<file path="src/rtl/mem_access_unit_pkg.sv">
// Shared encodings and helpers for the memory/writeback stage.
package mem_access_unit_pkg;

    // Writeback source select
    localparam logic [1:0] WB_ALU = 2'd0;
    localparam logic [1:0] WB_MEM = 2'd1;
    localparam logic [1:0] WB_PC4 = 2'd2;

    // funct3 access size/sign encodings
    localparam logic [2:0] F3_LB  = 3'd0;
    localparam logic [2:0] F3_LH  = 3'd1;
    localparam logic [2:0] F3_LW  = 3'd2;
    localparam logic [2:0] F3_LBU = 3'd4;
    localparam logic [2:0] F3_LHU = 3'd5;
    localparam logic [2:0] F3_SB  = 3'd0;
    localparam logic [2:0] F3_SH  = 3'd1;
    localparam logic [2:0] F3_SW  = 3'd2;

    typedef enum logic [1:0] {
        IDLE = 2'd0,
        REQ  = 2'd1,
        WAIT = 2'd2,
        WB   = 2'd3
    } state_t;

    // Misaligned, illegal-encoding or conflicting access; never set for non-memory ops.
    function automatic logic access_fault(input logic       memren,
                                          input logic       memwren,
                                          input logic [2:0] funct3,
                                          input logic [1:0] addr_lo);
        logic f;
        f = 1'b0;
        if (memren && memwren) begin
            f = 1'b1;
        end else if (memren) begin
            if (funct3 == 3'd3 || funct3 == 3'd6 || funct3 == 3'd7) f = 1'b1;
        end else if (memwren) begin
            if (funct3 >= 3'd3) f = 1'b1;
        end
        if (memren || memwren) begin
            // funct3[1:0] carries the size for both signed and unsigned loads
            if (funct3[1:0] == 2'd1 && addr_lo[0]) f = 1'b1;
            if (funct3[1:0] == 2'd2 && addr_lo != 2'd0) f = 1'b1;
        end
        return f;
    endfunction

    // Byte-lane enables for an access of the given size at the given offset.
    function automatic logic [3:0] byte_enables(input logic [2:0] funct3,
                                                input logic [1:0] addr_lo);
        logic [3:0] be;
        case (funct3[1:0])
            2'd0:    be = 4'b0001 << addr_lo;
            2'd1:    be = 4'b0011 << addr_lo;
            default: be = 4'b1111;
        endcase
        return be;
    endfunction

endpackage

</file>
<file path="src/rtl/mem_access_unit_load_align.sv">
// Selects the addressed byte/halfword of a load word and sign- or zero-extends it.
module load_align
    import mem_access_unit_pkg::*;
#(
    parameter int DWIDTH = 32
) (
    input  logic [DWIDTH-1:0] rdata,
    input  logic [1:0]        addr_lo,
    input  logic [2:0]        funct3,
    output logic [DWIDTH-1:0] ext
);

    logic [7:0]  lane;
    logic [15:0] half;

    // Lane selection and extension by access size/sign
    always_comb begin
        lane = rdata[{addr_lo, 3'b000} +: 8];
        half = rdata[{addr_lo[1], 4'b0000} +: 16];
        ext  = rdata;
        case (funct3)
            F3_LB:   ext = {{(DWIDTH-8){lane[7]}}, lane};
            F3_LBU:  ext = {{(DWIDTH-8){1'b0}}, lane};
            F3_LH:   ext = {{(DWIDTH-16){half[15]}}, half};
            F3_LHU:  ext = {{(DWIDTH-16){1'b0}}, half};
            default: ext = rdata;
        endcase
    end

endmodule

</file>
<file path="src/rtl/mem_access_unit.sv">
// Memory/writeback stage: one data-memory request per load/store, then one
// writeback beat to the register file. One instruction in flight at a time.
//
// state | meaning
// IDLE  | ready for a new instruction; captures inputs on valid_i
// REQ   | memory request presented, held until mem_req_ready_i
// WAIT  | load issued, waiting for mem_rsp_valid_i
// WB    | single-cycle writeback beat
module mem_access_unit
    import mem_access_unit_pkg::*;
#(
    parameter int DWIDTH = 32,
    parameter int AWIDTH = 32
) (
    input  logic              clk,
    input  logic              rst_n,
    input  logic              valid_i,
    output logic              ready_o,
    input  logic              memren_i,
    input  logic              memwren_i,
    input  logic              regwren_i,
    input  logic [1:0]        wbsel_i,
    input  logic [2:0]        funct3_i,
    input  logic [4:0]        rd_i,
    input  logic [AWIDTH-1:0] alu_res_i,
    input  logic [DWIDTH-1:0] rs2_data_i,
    input  logic [AWIDTH-1:0] pc_i,
    output logic              mem_req_valid_o,
    input  logic              mem_req_ready_i,
    output logic [AWIDTH-1:0] mem_addr_o,
    output logic              mem_we_o,
    output logic [3:0]        mem_be_o,
    output logic [DWIDTH-1:0] mem_wdata_o,
    input  logic              mem_rsp_valid_i,
    input  logic [DWIDTH-1:0] mem_rdata_i,
    output logic              wb_valid_o,
    output logic              wb_regwren_o,
    output logic [4:0]        wb_rd_o,
    output logic [DWIDTH-1:0] wb_data_o,
    output logic              fault_o
);

    state_t            state;
    logic [AWIDTH-1:0] alu_q;
    logic [AWIDTH-1:0] pc_q;
    logic [2:0]        funct3_q;
    logic [1:0]        wbsel_q;
    logic [4:0]        rd_q;
    logic              regwren_q;
    logic              store_q;

    logic              access_in;
    logic              fault_in;
    logic [3:0]        be_in;
    logic [DWIDTH-1:0] wdata_in;
    logic [DWIDTH-1:0] load_ext;

    function automatic logic [DWIDTH-1:0] wb_mux(input logic [1:0]        sel,
                                                 input logic [AWIDTH-1:0] alu,
                                                 input logic [AWIDTH-1:0] pc,
                                                 input logic [DWIDTH-1:0] ld);
        logic [AWIDTH-1:0] pc4;
        logic [DWIDTH-1:0] v;
        pc4 = pc + AWIDTH'(4);
        case (sel)
            WB_MEM:  v = ld;
            WB_PC4:  v = DWIDTH'(pc4);
            default: v = DWIDTH'(alu);
        endcase
        return v;
    endfunction

    // Decode of the incoming instruction: fault check, lane enables, replicated store data
    always_comb begin
        access_in = memren_i || memwren_i;
        fault_in  = access_fault(memren_i, memwren_i, funct3_i, alu_res_i[1:0]);
        be_in     = byte_enables(funct3_i, alu_res_i[1:0]);
        case (funct3_i[1:0])
            2'd0:    wdata_in = {4{rs2_data_i[7:0]}};
            2'd1:    wdata_in = {2{rs2_data_i[15:0]}};
            default: wdata_in = rs2_data_i;
        endcase
    end

    load_align #(.DWIDTH(DWIDTH)) u_load_align (
        .rdata   (mem_rdata_i),
        .addr_lo (alu_q[1:0]),
        .funct3  (funct3_q),
        .ext     (load_ext)
    );

    // Sequencing FSM with all outputs registered
    always_ff @(posedge clk or negedge rst_n) begin
        if (!rst_n) begin
            state           <= IDLE;
            ready_o         <= 1'b1;
            alu_q           <= '0;
            pc_q            <= '0;
            funct3_q        <= '0;
            wbsel_q         <= '0;
            rd_q            <= '0;
            regwren_q       <= 1'b0;
            store_q         <= 1'b0;
            mem_req_valid_o <= 1'b0;
            mem_addr_o      <= '0;
            mem_we_o        <= 1'b0;
            mem_be_o        <= '0;
            mem_wdata_o     <= '0;
            wb_valid_o      <= 1'b0;
            wb_regwren_o    <= 1'b0;
            wb_rd_o         <= '0;
            wb_data_o       <= '0;
            fault_o         <= 1'b0;
        end else begin
            case (state)
                IDLE: begin
                    if (valid_i) begin
                        ready_o   <= 1'b0;
                        alu_q     <= alu_res_i;
                        pc_q      <= pc_i;
                        funct3_q  <= funct3_i;
                        wbsel_q   <= wbsel_i;
                        rd_q      <= rd_i;
                        regwren_q <= regwren_i;
                        store_q   <= memwren_i;
                        if (access_in && !fault_in) begin
                            state           <= REQ;
                            mem_req_valid_o <= 1'b1;
                            mem_addr_o      <= {alu_res_i[AWIDTH-1:2], 2'b00};
                            mem_we_o        <= memwren_i;
                            mem_be_o        <= be_in;
                            mem_wdata_o     <= memwren_i ? wdata_in : '0;
                        end else begin
                            state        <= WB;
                            wb_valid_o   <= 1'b1;
                            wb_regwren_o <= regwren_i && !fault_in && (rd_i != 5'd0);
                            wb_rd_o      <= rd_i;
                            wb_data_o    <= wb_mux(wbsel_i, alu_res_i, pc_i, '0);
                            fault_o      <= fault_in;
                        end
                    end
                end
                REQ: begin
                    if (mem_req_ready_i) begin
                        mem_req_valid_o <= 1'b0;
                        mem_addr_o      <= '0;
                        mem_we_o        <= 1'b0;
                        mem_be_o        <= '0;
                        mem_wdata_o     <= '0;
                        if (store_q) begin
                            state        <= WB;
                            wb_valid_o   <= 1'b1;
                            wb_regwren_o <= 1'b0;
                            wb_rd_o      <= rd_q;
                            wb_data_o    <= wb_mux(wbsel_q, alu_q, pc_q, '0);
                        end else begin
                            state <= WAIT;
                        end
                    end
                end
                WAIT: begin
                    if (mem_rsp_valid_i) begin
                        state        <= WB;
                        wb_valid_o   <= 1'b1;
                        wb_regwren_o <= regwren_q && (rd_q != 5'd0);
                        wb_rd_o      <= rd_q;
                        wb_data_o    <= wb_mux(wbsel_q, alu_q, pc_q, load_ext);
                    end
                end
                WB: begin
                    state        <= IDLE;
                    ready_o      <= 1'b1;
                    wb_valid_o   <= 1'b0;
                    wb_regwren_o <= 1'b0;
                    wb_rd_o      <= '0;
                    wb_data_o    <= '0;
                    fault_o      <= 1'b0;
                end
                default: begin
                    state   <= IDLE;
                    ready_o <= 1'b1;
                end
            endcase
        end
    end

endmodule

</file>
<file path="config.mk">
export PLATFORM = ihp-sg13g2
export DESIGN_NAME = mem_access_unit
export DESIGN_NICKNAME = d
export VERILOG_FILES = /design/src/rtl/mem_access_unit_pkg.sv /design/src/rtl/mem_access_unit_load_align.sv /design/src/rtl/mem_access_unit.sv
export SDC_FILE = /design/constraint.sdc
export NUM_CORES = 1
export LEC_CHECK = 0
export ABC_AREA = 1
export BUFFER_PORTS_ARGS = -buffer_cell sg13g2_buf_1
export CORE_UTILIZATION = 48
export DETAILED_ROUTE_END_ITERATION = 6
export MAX_ROUTING_LAYER = Metal4
export PLACE_DENSITY_LB_ADDON = 0.12
export SKIP_LAST_GASP = 1
export SYNTH_ARGS = -nofsm -noshare
export SYNTH_HDL_FRONTEND = slang
export SYNTH_HIERARCHICAL = 1
export SYNTH_SLANG_ARGS = --single-unit
</file>
<file path="constraint.sdc">
create_clock -name clk -period 3.2 [get_ports clk]
set_input_delay 0.32 -clock clk [delete_from_list [all_inputs] [get_ports clk]]
set_output_delay 0.32 -clock clk [all_outputs]
set_load 0.005 [all_outputs]
</file>
After elaboration in Yosys (flattened, before gate mapping)

Cells that the tools add are included.

Output and inout port bits: 111
Flip-flop bits (word level): 189

Eq/ne operators: 21
Magnitude comparators: 1
Mux-type cells: 68
Reduce and logical (&&, ||, !) cells: 25
Shift-type cells: 4
Add/subtract/negate cells: 2

Operators by type and width:

| cell                                          | number |
|---|---|
| one-hot mux 32 bit (2 select lines)           | 6 |
| 2-to-1 mux 32 bit                             | 11 |
| one-hot mux 32 bit (4 select lines)           | 2 |
| adder 32 x 3 -> 32 bit, second input constant | 2 |
| variable part select 32 x 6 -> 16 bit         | 1 |
| variable part select 32 x 6 -> 8 bit          | 1 |
| 2-to-1 mux 1 bit                              | 27 |
| 2-to-1 mux 5 bit                              | 5 |
| one-hot mux 5 bit (4 select lines)            | 1 |
| one-hot mux 4 bit (2 select lines)            | 2 |
| == test 3 bit, second input constant          | 4 |
| 2-to-1 mux 4 bit                              | 3 |
| != test 2 bit, second input constant          | 6 |
| == test 2 bit, second input constant          | 5 |
| nonzero test 5 bit                            | 2 |
| == test 2 x 1 -> 1 bit, second input constant | 4 |
| 2-to-1 mux 2 bit                              | 4 |
| one-hot mux 1 bit (2 select lines)            | 4 |
| one-hot mux 1 bit (4 select lines)            | 2 |
| one-hot mux 2 bit (4 select lines)            | 1 |
| logical AND 1 bit                             | 7 |
| AND reduction 3 bit                           | 2 |
| nonzero test 2 bit                            | 3 |
| AND reduction 5 bit                           | 1 |
| 11 further kinds                              | 15 |

Logic depth before layout (Yosys ltp)

Gate-level depths: netlist (run 1).

Depth in word-level cells: 15
Gate-level depth with buffers: 24
Gate-level depth less buffers: 24

Modules after synthesis

Netlist (run 1), hierarchy kept.

Modules (own cells, without submodules):

| module          | cells an instance | area each (µm²) | times used |
|---|---|---|---|
| mem_access_unit | 1,176             | 17,357.8        | 1 |
| load_align      | 132               | 1,204.8         | 1 |

Worst setup path after synthesis (run 1)

OpenSTA, ideal clock, no wires.

Kind: input-to-reg
From: in pc_i[4]
To: reg wb_data_o[31]
Slack: 804 ps
Data arrival time: 2,280 ps
Cell stages on the path: 24
Buffers on the path: 0
Path through: nand3_1 nor2_1 nand2_2 nor2_2 nand2_2 nor3_2 nand2_1 nor2_2 nand2_2 nor3_2 nand4_1 nor3_2 nand4_1 nor2_2 nand2_2 nor2_2 nand2_1 nand2_1 nand3_1 o21ai_1 nand2_1 nand2_2 nand2_2 nand2_2

Cells in the longest elaborated chain, start to end: 5

RTL lines:

| item                                | RTL line               | source |
|---|---|---|
| from (decl)                         | mem_access_unit.sv:27  | `input logic [AWIDTH-1:0] pc_i,` |
| adder 32 x 3 -> 32 bit              | mem_access_unit.sv:64  | `pc4 = pc + AWIDTH'(4);` |
| one-hot mux 32 bit (2 select lines) | mem_access_unit.sv:65  | `case (sel)` |
| 2-to-1 mux 32 bit                   | mem_access_unit.sv:126 | `if (access_in && !fault_in) begin` |
| 2-to-1 mux 32 bit                   | mem_access_unit.sv:117 | `if (valid_i) begin` |
| one-hot mux 32 bit (4 select lines) | mem_access_unit.sv:115 | `case (state)` |
| to (signal assigned)                | mem_access_unit.sv:138 | `wb_data_o <= wb_mux(wbsel_i, alu_res_i, pc_i, '0);` |
| to (signal assigned)                | mem_access_unit.sv:155 | `wb_data_o <= wb_mux(wbsel_q, alu_q, pc_q, '0);` |
| to (signal assigned)                | mem_access_unit.sv:167 | `wb_data_o <= wb_mux(wbsel_q, alu_q, pc_q, load_ext);` |
| to (decl)                           | mem_access_unit.sv:39  | `output logic [DWIDTH-1:0] wb_data_o,` |

No other way between the ends. The select of a mux whose other input is x is not followed.
A chain may end at the register's enable or synchronous reset.

Worst setup path in the final report (run 1)

From: reg pc_q[3]
To: reg wb_data_o[31]

Cells in the longest elaborated chain, start to end: 5
Elaborated cells on any way between the ends: 7

RTL lines:

| item                                    | RTL line               | source |
|---|---|---|
| from (decl)                             | mem_access_unit.sv:45  | `logic [AWIDTH-1:0] pc_q;` |
| from (signal assigned)                  | mem_access_unit.sv:120 | `pc_q <= pc_i;` |
| adder 32 x 3 -> 32 bit (*)              | mem_access_unit.sv:64  |  |
| one-hot mux 32 bit (2 select lines)     | mem_access_unit.sv:65  |  |
| 2-to-1 mux 32 bit                       | mem_access_unit.sv:150 | `if (store_q) begin` |
| 2-to-1 mux 32 bit                       | mem_access_unit.sv:144 | `if (mem_req_ready_i) begin` |
| one-hot mux 32 bit (4 select lines) (*) | mem_access_unit.sv:115 |  |

Mark *: on every way between the ends. The rest lies on a longest branch, timed or not. The select of a mux whose other input is x is not followed.

==> impl_metrics.toml, run 1 <==
[outcome]
outcome = "finished, violations left"
failed_checks = "fanout limit"

[floorplanning]
floorplan.die_area_um2 = 53700
die-width_um = 232
pin_count = 257
die-height_um = 232
rows = 51
taps = 0
core_um2 = 37800
initial_core_util_pct = 49.1

[critical_path]
crit_start = "pc_q[3]"
critPathKind = "flop to flop"
worst_path_dominant_cell_family = "simple AND/OR/NAND/NOR gates"
biggest_fanout_along_the_worst_timing_path = 4
worst_r2r_path_depth = 20
worstSetupPathDepth = 20
rr_startpoint = "pc_q[3]"
critical-path-max-stage-delay_ns = 0.24
regToRegSetupSlack_ns = 0.43
timing.critical_path.to_type = "flop"
critical_path_buf_inv_count = 0
cell_breakdown_of_the_critical_path = "nand2_2, nor3_2, nand4_1, nor3_2, nand4_1, nor3_2, nand4_1, nor3_2, nand3_1, nor3_2, nand3_1, nor3_2, nand2_2, nand2_2, nand3_1, nand2_1, nand2_2, nand2_2, nand2_2, nand2_2"
cp_data_required_time_ns = 3.46
start_kind = "flop"
critPathCapture = "wb_data_o[31]"
crit_arrival_ns = 3.03
worst_path_most_repeated_cell = "nand2_2"
critPathSlowestCell = "nand4_1"
reg_to_reg_endpoint = "wb_data_o[31]"

[clock_tree]
cts.sink_count = 187
clkSlewWorstSetupHoldPaths_ns = 0.03
max_clock_buf_depth = 3
tritoncts = "done"
post_cts.repair.setup_buffers = 0
cts_max_level = 5
insertion_delay_ns = 0.37
holdBufCountCts = 0
post_cts_sizing_count = 0
tritoncts.num_buffers = 49
cts_root_buffer = "buf_8"

[cells_and_area]
post_route_cells_drive_above_1_share_pct = 5.07
finalInstanceArea_um2 = 22200
final_cell_count_no_fill = 1678
design.final.nets = 1821
total_of_fill_cells_in_the_finished_design = 2146
multi_input_area_um2 = 7780
antenna_cells = 0
layout_commonest_cell = "buf_1"
final_cell_mix = "buf_1, nand2_1, o21ai_1"
areaGrowthSynthToFinish_pct = 19.7
ff_latch_area_um2 = 9160

[detailed_routing]
post_drt_wl_per_cell_um = 28.9
initialDrtViolationCount = 591
vias = 10200
drc_errors = 0
detailedRoute.firstPassIterationCount = 5
vias_per_instance = 6.08
drtAntennaViolNets = 0
totalWireLength_um = 48500

[synth]
netlist_top_cells_area = "dfrbpq_1, nand2_1, o21ai_1"
count_of_mapped_cells_out_of_synthesis = 1308
ys_dominant_reg_cell = "dfrbpq_1"
yosysSeqAreaShare_pct = 49.4
post_synth_instance_area_um2 = 18600
synth_cell_types = 35
avgSynthCellArea_um2 = 14.2
synth_top_cell_by_area = "dfrbpq_1"
ys_seq_elements = 187
yosysTopAreaCellShare_pct = 49.4
warning_count_from_the_yosys_run = 4

[sta]
layout_worst_path_cycle_share_pct = 86.5
grt_setup_unrepaired = "false"
post-route-worst-setup-slack_ns = 0.431
slew_headroom_pct = 88.4
report.final.setup_viol = 0
number_of_max_fanout_violations_in_the_final_report = 1
final.hold.worst_slack_ns = 0.121
worst_clock_skew_ns = 0.00461
final-hold-violation-count = 0
max_freq_ghz = 0.361
finalCriticalPeriod_ns = 2.77
setup_total_negative_slack_ns = 0
maxSlewViolCount = 0
worstMarginPinSlew_ns = 0.290

[placement]
placed_area_um2 = 20700
minimum_setup_slack_after_placement_ns = 0.245
gpl.final_weighted_congestion = 0.717
placed_instances = 1624
dp_hpwl_um = 39400
io_buffers = 254

[global_routing]
grt_pass1_vias = 10600
grt_max_degree = 17
grt_use_total_pct = 16.4
grt_pass1_wl_um = 74000
antenna_found_initial = 0
globalRoute.totalOverflow = 0

[hold_path]
min_path_type = "input port to flop"

[power_and_ir_drop]
power.clock.fraction_pct = 22.2
flop_pwr_share_pct = 48.9
net_switching_power_mw = 2.97
power_switching_share_pct = 29.6
internal_power_mw = 7.07
total_leakage_power_nw = 1080
share_comb_of_total_power_pct = 28.9
p_per_area_nw_per_um2 = 452
irDropWorstVdd_uv = 6560

[flow_run]
timing.max_cap.violations = 0
-- cells by family (layout without fill, tap and decap cells) --
| family | after synthesis | after routing | synth area share, % |
|---|---|---|---|
| buffers and inverters | 235 | 604 | 8.73 |
| AO/OA/AOI/OAI | 354 | 354 | 18.3 |
| XOR/XNOR | 1 | 1 | 0.0782 |
| other | 1 | 2 | 0.0391 |
| AND/OR/NAND/NOR | 524 | 524 | 22.9 |
| flip-flops | 187 | 187 | 49.4 |
| multiplexers | 6 | 6 | 0.586 |
-- synthesized netlist by cell type (2+ instances only) --
library cell and instances:
dfrbpq_1 187, nand3_1 85, nand2_1 278, buf_8 5, nor2b_1 12, nor2_1 69, nand2_2 14, and2_1 5
inv_2 2, nor3_2 9, a21oi_1 61, a21o_1 5, nor2_2 7, nand4_1 8, a22oi_1 64, o21ai_1 214
mux2_1 6, nand2b_1 27, buf_2 2, buf_4 5, nor3_1 7, a221oi_1 9, buf_1 65, inv_1 151
-- metal layers --
metal / routed length [µm] / GRT usage, % / up-vias
Metal3: 22200 / 19.2 / 243
Metal5: 0 / - / -
Metal1: - / - / 5211
Metal4: 1520 / 0.138 / 0
Metal2: 24800 / 29.0 / 4745
-- how the worst min path moves through the flow --
stage | start | to | slack (ns) | cells after the start
3_5_place_dp | wb_data_o[0] | wb_data_o[0] | 0.28 | 2
2_1_floorplan | pc_q[0] | pc_q[0] | 0.27 | 2
5_1_grt | mem_req_ready_i | state[0] | 0.09 | 2
6_report | mem_req_ready_i | state[0] | 0.12 | 2
4_1_cts | mem_req_ready_i | state[0] | 0.09 | 2
3_3_place_gp | mem_wdata_o[20] | mem_wdata_o[20] | 0.28 | 2
-- power groups by stage --
stage               Sequential [mW]  Combinational (mW)  Clock [mW]
detailed placement             4.93                2.90           0
floorplan                      4.84                1.89           0
global placement               4.92                2.85           0
global route                   4.98                3.29        2.34
CTS                            4.91                2.91        2.25
finish                         4.91                2.90        2.23
-- sequential cells by signal, summed over array words and instances, names as in the netlist, 4 cells and up --
name	count
alu_q	32
mem_addr_o	30
mem_be_o	4
mem_wdata_o	32
pc_q	32
rd_q	5
wb_data_o	32
wb_rd_o	5
-- cell type report --
class | count | share of cell area (%)
clock buffers | 49 | 6.77
clock inverters | 5 | 0.123
inverters | 155 | 3.90
multi-input cells | 885 | 35.0
flip-flops and latches | 187 | 41.2
tie cells | 2 | 0.0653
repair buffers | 395 | 12.9
-- per-stage QoR --
step,total power [mW],util (%)
after floorplan,6.74,-
after global placement,7.77,54.7
after detailed placement,7.83,54.7
after CTS,10.1,58.7
after global routing,10.6,58.7
final,10.0,58.7
(Power assumes the default switching activity.)
==> run 2, diff against run 1 <==
Settings changed: CTS_CLUSTER_DIAMETER from default to 150, REMOVE_ABC_BUFFERS from default to 1, SKIP_LAST_GASP 1 to default.
==> run 2 against run 1 <==
  * The flow still finishes with violations (fanout limit)
  * Worst hold slack worse by 0.00087 ns
  * Final area is 0.13% lower
  * Utilization fell by 0.077 points
  * Final cell count shrank 0.30%
  * Maximum frequency fell by 1.7%
  * Routed wire length shrank 0.72%
  * Flip-flop and latch count is the same
  * Power fell by 0.17%
  * Non-clock buffer count decreased by 5
  * Critical path depth unchanged
  * First-iteration DRC count grew 6.3%
  * Highest routed layer unchanged
==> impl_metrics.toml, run 2 (synthesized netlist as in run 1, its figures left out) <==
[sta]
number_of_max_fanout_violations_in_the_final_report = 1
final-hold-violation-count = 0
slew_headroom_pct = 81.7
worstMarginPinSlew_ns = 0.459
max_freq_ghz = 0.355
layout_worst_path_cycle_share_pct = 88.0
report.final.setup_viol = 0
final.hold.worst_slack_ns = 0.120
finalCriticalPeriod_ns = 2.82
worst_clock_skew_ns = 0.00912
grt_setup_unrepaired = "false"
maxSlewViolCount = 0

[global_routing]
grt_pass1_vias = 10300
antenna_found_initial = 0
globalRoute.totalOverflow = 0
grt_max_degree = 17
grt_pass1_wl_um = 71900
grt_use_total_pct = 16.1

[hold_path]
min_path_type = "input port to flop"
launch_instance_of_the_worst_min_delay_path = "mem_req_ready_i"

[cells_and_area]
final_cell_mix = "buf_1, nand2_1, o21ai_1"
layout_commonest_cell = "buf_1"
post_route_cells_drive_above_1_share_pct = 5.32
areaGrowthSynthToFinish_pct = 19.5
total_of_fill_cells_in_the_finished_design = 2138
antenna_cells = 0
design.final.nets = 1816
final_cell_count_no_fill = 1673

[floorplanning]
initial_core_util_pct = 49.1
pin_count = 257
die-width_um = 232
die-height_um = 232
core_um2 = 37800
taps = 0
rows = 51
floorplan.die_area_um2 = 53700

[detailed_routing]
detailedRoute.firstPassIterationCount = 7
initialDrtViolationCount = 628
vias_per_instance = 6.07
drc_errors = 0
drtAntennaViolNets = 0
totalWireLength_um = 48100
vias = 10200
post_drt_wl_per_cell_um = 28.8

[critical_path]
cp_data_required_time_ns = 3.46
crit_start = "pc_q[3]"
timing.critical_path.to_type = "flop"
critPathKind = "flop to flop"
rr_startpoint = "pc_q[3]"
start_kind = "flop"
crit_arrival_ns = 3.07
biggest_fanout_along_the_worst_timing_path = 4

[clock_tree]
holdBufCountCts = 0
tritoncts.num_buffers = 49
cts_root_buffer = "buf_8"
tritoncts = "done"
post_cts.repair.setup_buffers = 0
insertion_delay_ns = 0.38
post_cts_sizing_count = 0
max_clock_buf_depth = 3
cts.sink_count = 187
cts_max_level = 5
clkSlewWorstSetupHoldPaths_ns = 0.03

[power_and_ir_drop]
net_switching_power_mw = 2.95
irDropWorstVdd_uv = 9130
power.clock.fraction_pct = 22.3
p_per_area_nw_per_um2 = 452
internal_power_mw = 7.07
flop_pwr_share_pct = 48.9
share_comb_of_total_power_pct = 28.8
power_switching_share_pct = 29.5
total_leakage_power_nw = 1080

[placement]
dp_hpwl_um = 39200
placed_instances = 1619
io_buffers = 254
gpl.final_weighted_congestion = 0.756

[outcome]
failed_checks = "fanout limit"
outcome = "finished, violations left"

[flow_run]
timing.max_cap.violations = 0
==> run 2: changes by cell type in the layout (fill, tap and decap cells not counted), sizes merged <==
cell  delta
buf      -5
==> run 2: metrics by stage <==
step / utilization [%] / worst slack [ns] / setup TNS (ns) / area (µm²) / power (mW)
3_3_place_gp: 54.6 / 0.353 / 0 / 20700 / 7.77
2_1_floorplan: - / -0.631 / -48.91 / 17800 / 6.56
5_1_grt: 58.6 / 0.0129 / 0 / 22200 / 10.6
3_5_place_dp: 54.6 / 0.278 / 0 / 20700 / 7.82
6_report: 58.6 / 0.384 / 0 / 22200 / 10.0
4_1_cts: 58.6 / 0.366 / 0 / 22200 / 10.1
==> run 2: layout make-up <==
| class | instances | area (µm²) | area share [%] |
|---|---|---|---|
| Timing Repair Buffer | 390 | 2840 | 12.8 |
| Clock inverter | 5 | 27.2 | 0.123 |
| Sequential cell | 187 | 9160 | 41.3 |
| Multi-Input combinational cell | 885 | 7780 | 35.1 |
| Clock buffer | 49 | 1500 | 6.78 |
| Inverter | 155 | 865 | 3.90 |
| Tie cell | 2 | 14.5 | 0.0654 |
==> run 2: final timing paths <==
kind / slack [ns] / depth (start not counted) / end
min: 0.12 / 2 / state[0]
min reg2reg: 0.28 / 2 / mem_addr_o[18]
max: 0.38 / 20 / wb_data_o[31]
min in group asynchronous: 0.29 / 1 / wb_rd_o[1]
max reg2reg: 0.38 / 20 / wb_data_o[31]
max in group asynchronous: 1.97 / 5 / alu_q[18]
==> run 2: layer usage <==
metal | part of all wire, % | routed length (µm) | vias up | GRT usage (%)
Metal1 | - | - | 5199 | -
Metal2 | 48 | 22900 | 4636 | 27.5
Metal3 | 47 | 22600 | 316 | 19.4
Metal4 | 5.3 | 2570 | 0 | 0.519
Metal5 | 0 | 0 | - | -
==> run 2: critical path, cell delays in order (launching register included) <==
cell and delay [ns]:
dfrbpq_1 0.20, nand2_2 0.09, nor3_2 0.10, nand4_1 0.22, nor3_2 0.14, nand4_1 0.26
nor3_2 0.14, nand4_1 0.25, nor3_2 0.15, nand3_1 0.19, nor3_2 0.15, nand3_1 0.22
nor3_2 0.18, nand2_2 0.09, nand2_2 0.04, nand3_1 0.06, nand2_1 0.06, nand2_2 0.05
nand2_2 0.04, nand2_2 0.04, nand2_2 0.03
==> run 2: power by group through the flow <==
stage	Sequential (mW)	Combinational, mW	Clock, mW
3_5_place_dp	4.92	2.90	0
2_1_floorplan	4.86	1.71	0
5_1_grt	4.98	3.26	2.35
3_3_place_gp	4.92	2.85	0
6_report	4.90	2.89	2.23
4_1_cts	4.90	2.91	2.26
